## src/rtl/ahb3lite_cmd_master.sv

```systemverilog
// AHB3-Lite burst master: turns one command into a pipelined
// sequence of NONSEQ/SEQ transfers with error abort.
module ahb3lite_cmd_master #(
    parameter int HADDR_SIZE = 32,
    parameter int HDATA_SIZE = 32
) (
    input  logic                  HCLK,
    input  logic                  HRESETn,
    input  logic                  cmd_valid_i,
    output logic                  cmd_ready_o,
    input  logic [HADDR_SIZE-1:0] cmd_addr_i,
    input  logic                  cmd_write_i,
    input  logic [2:0]            cmd_size_i,
    input  logic [2:0]            cmd_burst_i,
    input  logic [HDATA_SIZE-1:0] wdata_i,
    output logic                  wdata_ack_o,
    output logic [HDATA_SIZE-1:0] rdata_o,
    output logic                  rdata_valid_o,
    output logic                  done_o,
    output logic                  err_o,
    output logic [HADDR_SIZE-1:0] HADDR,
    output logic                  HWRITE,
    output logic [2:0]            HSIZE,
    output logic [2:0]            HBURST,
    output logic [3:0]            HPROT,
    output logic [1:0]            HTRANS,
    output logic                  HMASTLOCK,
    output logic [HDATA_SIZE-1:0] HWDATA,
    input  logic [HDATA_SIZE-1:0] HRDATA,
    input  logic                  HREADY,
    input  logic                  HRESP
);

    localparam logic [1:0] TR_IDLE   = 2'b00;
    localparam logic [1:0] TR_NONSEQ = 2'b10;
    localparam logic [1:0] TR_SEQ    = 2'b11;

    typedef enum logic [1:0] {
        ST_IDLE,
        ST_ADDR,
        ST_DATA,
        ST_ERR
    } state_t;

    state_t                state_q, state_d;
    logic [HADDR_SIZE-1:0] haddr_q, haddr_d;
    logic [1:0]            htrans_q, htrans_d;
    logic                  hwrite_q, hwrite_d;
    logic [2:0]            hsize_q, hsize_d;
    logic [2:0]            hburst_q, hburst_d;
    logic [3:0]            left_q, left_d;
    logic                  dphase_q, dphase_d;
    logic [HDATA_SIZE-1:0] rdata_q, rdata_d;
    logic                  rvalid_q, rvalid_d;
    logic                  done_q, done_d;
    logic                  err_q, err_d;
    logic [HADDR_SIZE-1:0] step;

    function automatic logic [3:0] last_beat(input logic [2:0] b);
        unique case (b)
            3'b011:  last_beat = 4'd3;
            3'b101:  last_beat = 4'd7;
            3'b111:  last_beat = 4'd15;
            default: last_beat = 4'd0;
        endcase
    endfunction

    assign step = {{(HADDR_SIZE-1){1'b0}}, 1'b1} << hsize_q;

    always_comb begin
        state_d  = state_q;
        haddr_d  = haddr_q;
        htrans_d = htrans_q;
        hwrite_d = hwrite_q;
        hsize_d  = hsize_q;
        hburst_d = hburst_q;
        left_d   = left_q;
        dphase_d = dphase_q;
        rdata_d  = rdata_q;
        rvalid_d = 1'b0;
        done_d   = 1'b0;
        err_d    = 1'b0;
        unique case (state_q)
            ST_IDLE: begin
                htrans_d = TR_IDLE;
                dphase_d = 1'b0;
                if (cmd_valid_i && cmd_ready_o) begin
                    haddr_d  = cmd_addr_i;
                    hwrite_d = cmd_write_i;
                    hsize_d  = cmd_size_i;
                    hburst_d = cmd_burst_i;
                    left_d   = last_beat(cmd_burst_i);
                    htrans_d = TR_NONSEQ;
                    state_d  = ST_ADDR;
                end
            end
            ST_ADDR, ST_DATA: begin
                if (dphase_q && HRESP) begin
                    // pending address phase is dropped on ERROR
                    htrans_d = TR_IDLE;
                    dphase_d = 1'b0;
                    if (HREADY) begin
                        state_d = ST_IDLE;
                        done_d  = 1'b1;
                        err_d   = 1'b1;
                    end else begin
                        state_d = ST_ERR;
                    end
                end else if (HREADY) begin
                    if (dphase_q && !hwrite_q) begin
                        rdata_d  = HRDATA;
                        rvalid_d = 1'b1;
                    end
                    if (state_q == ST_DATA) begin
                        state_d  = ST_IDLE;
                        dphase_d = 1'b0;
                        done_d   = 1'b1;
                    end else begin
                        dphase_d = 1'b1;
                        if (left_q == 4'd0) begin
                            htrans_d = TR_IDLE;
                            state_d  = ST_DATA;
                        end else begin
                            htrans_d = TR_SEQ;
                            haddr_d  = haddr_q + step;
                            left_d   = left_q - 4'd1;
                        end
                    end
                end
            end
            ST_ERR: begin
                htrans_d = TR_IDLE;
                if (HREADY) begin
                    state_d = ST_IDLE;
                    done_d  = 1'b1;
                    err_d   = 1'b1;
                end
            end
        endcase
    end

    always_ff @(posedge HCLK or negedge HRESETn) begin
        if (!HRESETn) begin
            state_q  <= ST_IDLE;
            haddr_q  <= '0;
            htrans_q <= TR_IDLE;
            hwrite_q <= 1'b0;
            hsize_q  <= 3'd0;
            hburst_q <= 3'd0;
            left_q   <= 4'd0;
            dphase_q <= 1'b0;
            rdata_q  <= '0;
            rvalid_q <= 1'b0;
            done_q   <= 1'b0;
            err_q    <= 1'b0;
        end else begin
            state_q  <= state_d;
            haddr_q  <= haddr_d;
            htrans_q <= htrans_d;
            hwrite_q <= hwrite_d;
            hsize_q  <= hsize_d;
            hburst_q <= hburst_d;
            left_q   <= left_d;
            dphase_q <= dphase_d;
            rdata_q  <= rdata_d;
            rvalid_q <= rvalid_d;
            done_q   <= done_d;
            err_q    <= err_d;
        end
    end

    // holding ready low during done keeps an idle cycle between commands
    assign cmd_ready_o   = (state_q == ST_IDLE) && !done_q;
    assign wdata_ack_o   = dphase_q && hwrite_q && HREADY && !HRESP;
    assign rdata_o       = rdata_q;
    assign rdata_valid_o = rvalid_q;
    assign done_o        = done_q;
    assign err_o         = err_q;
    assign HADDR         = haddr_q;
    assign HTRANS        = htrans_q;
    assign HWRITE        = hwrite_q;
    assign HSIZE         = hsize_q;
    assign HBURST        = hburst_q;
    assign HPROT         = 4'b0011;
    assign HMASTLOCK     = 1'b0;
    assign HWDATA        = wdata_i;

endmodule

```

## config.mk

```make
export PLATFORM = ihp-sg13g2
export DESIGN_NAME = ahb3lite_cmd_master
export DESIGN_NICKNAME = d
export VERILOG_FILES = /design/src/rtl/ahb3lite_cmd_master.sv
export SDC_FILE = /design/constraint.sdc
export NUM_CORES = 1
export LEC_CHECK = 0
export ABC_CLOCK_PERIOD_IN_PS = 2000
export BUFFER_PORTS_ARGS = -buffer_cell sg13g2_buf_4
export CELL_PAD_IN_SITES_DETAIL_PLACEMENT = 0
export CELL_PAD_IN_SITES_GLOBAL_PLACEMENT = 1
export CORE_MARGIN = 20
export CORE_UTILIZATION = 41
export DETAILED_ROUTE_END_ITERATION = 8
export HOLD_SLACK_MARGIN = 0.03
export PLACE_DENSITY_LB_ADDON = 0.15
export RECOVER_POWER = 50
export SKIP_LAST_GASP = 1
export SLEW_MARGIN = 0
export SYNTH_ARGS = -nofsm -noshare
export SYNTH_HDL_FRONTEND = slang
export SYNTH_SLANG_ARGS = --single-unit
```

## constraint.sdc

```tcl
create_clock -name HCLK -period 2 [get_ports HCLK]
set_input_delay 0.4 -clock HCLK [delete_from_list [all_inputs] [get_ports HCLK]]
set_output_delay 0.4 -clock HCLK [all_outputs]
set_load 0.05 [all_outputs]
```

==> results.cfg <==
[sta]
fmax_mhz = 580.7
grt_setup_unrepaired = no
finalSetupViolCount = 0
holdWs_ps = 265.5
period_needed_ps = 1722
min_period_over_period_pct = 86.10
slew_viol_final = 0
fin_worst_skew_ps = 4.468
worst_pin_slew_ps = 490.1
layout_setup_ws_ps = 278.1
final.setup.tns_ps = 0
drv_fanout = 1
hold_viol_final = 0
slew_headroom_pct = 80.46

[min_path]
min_path_cells = 3
hp-start = cmd_size_i[2]
min_path_type = input port to flip-flop

[worst_setup_path]
start_kind = flip-flop
slowest_stage = nor4_1
cpMostUsedCell = buf_1
cp_top_family = simple AND/OR/NAND/NOR gates
worstPathMaxFanout = 8
critical_path.cell_chain = nor4_1 > or3_1 > nand2_2 > buf_1 > buf_1 > buf_1 > a22oi_1
crit_arrival_ps = 1890
cpPeakStageDelay_ps = 440
rr_worst_depth = 7
critPathRequiredTime_ps = 2170
path_class = flip-flop to flip-flop
crit_start = left_q[0]$_DFFE_PN0P_
endpoint_kind = flip-flop
worst-path-stages = 7
critical_path.n_buffers_inverters = 3
r2r_start = left_q[0]$_DFFE_PN0P_

[yosys]
synth_cell_types = 35
syn_area_um2 = 8894
yosys_warnings = 1
ys_seq_area_share_pct = 45.72
syn_avg_cell_area_um2 = 16.29
synth-seq-cells = 83
syn-instance-count = 546

[detailed_routing]
wl_metal4_um = 505
dr_wl_metal3_um = 11630
wire_per_inst_um = 31.92
metal2Wirelength_um = 10720
drc = 0
routed_wl_um = 22860
vias_per_cell = 6.320
initialDrtViolationCount = 221
antenna_left = 0
first_pass_iters = 4
vias = 4525

[power]
ir_drop_mv = 15.14
total_leakage_power_nw = 686.7
power_density_nw_per_um2 = 863.8

[cts]
holdBufCountCts = 0
root_buffer = buf_8
clkLatencyLatePin_ps = 290
ctsResizeCount = 0
cts_tree = done
cts_setup_buffers = 0
numCtsBuffers = 17
clock-sinks = 83
clkTransAtPathRegs_ps = 30
h-tree-depth = 4
clock_path_buffers = 2

[die]
rows = 38
die_x_um = 187.3
chipHeight_um = 187.3
start_util_pct = 42.16
boundaryPins = 223
core_region_area_um2 = 21100
die_area_um2 = 35080
nWellTaps = 0

[grt]
grt_usage_pct = 8.761
grt-ovfl-total = 0
grt_pass1_vias = 4820
grt_pass1_wl_um = 34910
antenna_found_initial = 0
grt_max_degree = 17

[final_layout]
drive_above_1_share_pct = 23.04
final_nets = 813
syn_to_final_growth_pct = 29.17
n_antenna_cell = 0

[placed_design]
place_congestion = 0.6020
buffer_ports.inserted = 153
place_ws_ps = 301.2
post-dp-hpwl_um = 18520

[status]
run_status = complete, but fails checks
violations = fanout limit

[run]
cap_viol_max_count = 0
==> kinds of logic after synthesis <==
logic type	Yosys count	share of synthesized area [%]
buffers and inverters	105	10.47
muxes	38	7.752
other	2	0.1632
DFF	83	45.72
and+or+nand+nor	207	22.69
AOI/OAI and AO/OA	109	12.89
xor gates and xnor gates	2	0.3264
==> cell usage after synthesis <==
cell type / n / area, µm²
inv_1: 22 / 119.8
nand3_1: 31 / 281.2
nor3_2: 2 / 32.66
dfrbpq_1: 83 / 4066
buf_4: 4 / 58.06
a22oi_1: 12 / 130.2
nand2_1: 22 / 159.7
xnor2_1: 1 / 14.52
buf_8: 9 / 212.3
and4_1: 8 / 116.1
nor2_1: 41 / 297.6
nand2_2: 2 / 21.77
tielo: 1 / 7.258
buf_2: 18 / 163.3
nor2_2: 1 / 10.89
o21ai_1: 55 / 499.0
nand2b_1: 7 / 63.50
mux2_1: 38 / 689.5
nor4_1: 3 / 32.66
or2_1: 1 / 9.072
a21o_1: 6 / 76.20
a21oi_1: 15 / 136.1
nand3b_1: 12 / 152.4
and3_1: 5 / 63.50
nor2b_1: 6 / 54.43
nand4_1: 16 / 174.2
tiehi: 1 / 7.258
and2_1: 24 / 217.7
nor4_2: 6 / 130.6
a21oi_2: 1 / 14.52
or3_1: 5 / 63.50
a221oi_1: 20 / 290.3
nor3_1: 15 / 136.1
xor2_1: 1 / 14.52
buf_1: 52 / 377.4
==> state kept, by name, indices dropped and copies added, names as in the netlist <==
register and cells:
HADDR 32, rdata_o 32, left_q 4, HBURST 3, HSIZE 3, HTRANS 2
state_q 2, HWRITE 1, done_o 1, dphase_q 1, err_o 1, rdata_valid_o 1
==> metrics by stage <==
stage               instance area [µm²]  total power [W]  utilization [%]  instances
finish                            11490         0.009924            54.45        716
floorplan                          8916         0.006879                -        549
global route                      11490          0.01046            54.45        716
detailed placement                10820         0.008295            51.31        686
global placement                  10820         0.008251            51.31        686
CTS                               11640          0.01011            55.19        716
==> routing by layer <==
| metal | up-vias | share of wire (%) | track usage, % |
|---|---|---|---|
| Metal1 | 2299 | - | - |
| Metal2 | 2147 | 47 | 19.63 |
| Metal3 | 79 | 51 | 15.46 |
| Metal4 | 0 | 2.2 | 0.4048 |
| Metal5 | - | 0 | 0 |
==> cell usage in the layout (no fill, tap or decap), drive strengths merged <==
cell    Yosys  final
or2         1      1
xor2        1      1
and2       24     24
nor2       42     42
a221oi     20     20
buf        83    237
a22oi      12     12
nand2      24     24
nor3       17     17
or3         5      5
and3        5      5
nor4        9      9
and4        8      8
nand3b     12     12
xnor2       1      1
tiehi       1      2
a21o        6      6
nor2b       6      6
dfrbpq     83     83
tielo       1      3
inv        22     35
o21ai      55     55
nand3      31     31
nand4      16     16
a21oi      16     16
nand2b      7      7
mux2       38     38
==> power breakdown <==
group / internal, W / total, W / switching [W]
logic: 0.00162 / 0.00441 / 0.00280
registers: 0.00328 / 0.00373 / 0.000449
clock network: 0.00122 / 0.00178 / 0.000561
total: 0.00612 / 0.00992 / 0.00381
==> final timing paths <==
path                                          to  slack, ps
max reg2reg                 HADDR[0]$_DFFE_PN0P_        280
min                         HSIZE[2]$_DFFE_PN0P_        270
min in group asynchronous  HADDR[18]$_DFFE_PN0P_        500
max in group asynchronous  HADDR[12]$_DFFE_PN0P_        970
max                         HADDR[0]$_DFFE_PN0P_        280
min reg2reg                left_q[3]$_DFFE_PN0P_        290
==> tightest hold or removal path: cells and delay by family <==
kind            cells  cell delay [ps]
compound gates      1               40
buf+inv             1               60
simple gates        1               30
==> area by class of cell <==
| cell class | count | area, µm² |
|---|---|---|
| fillers | 1172 | 9609 |
| flip-flops and latches | 83 | 4066 |
| multi-input cells | 356 | 3872 |
| repair buffers | 220 | 2575 |
| clock buffers | 17 | 749.3 |
| inverters | 22 | 119.8 |
| clock inverters | 13 | 70.76 |
| tie cells | 5 | 36.29 |
(Power assumes the default switching activity.)
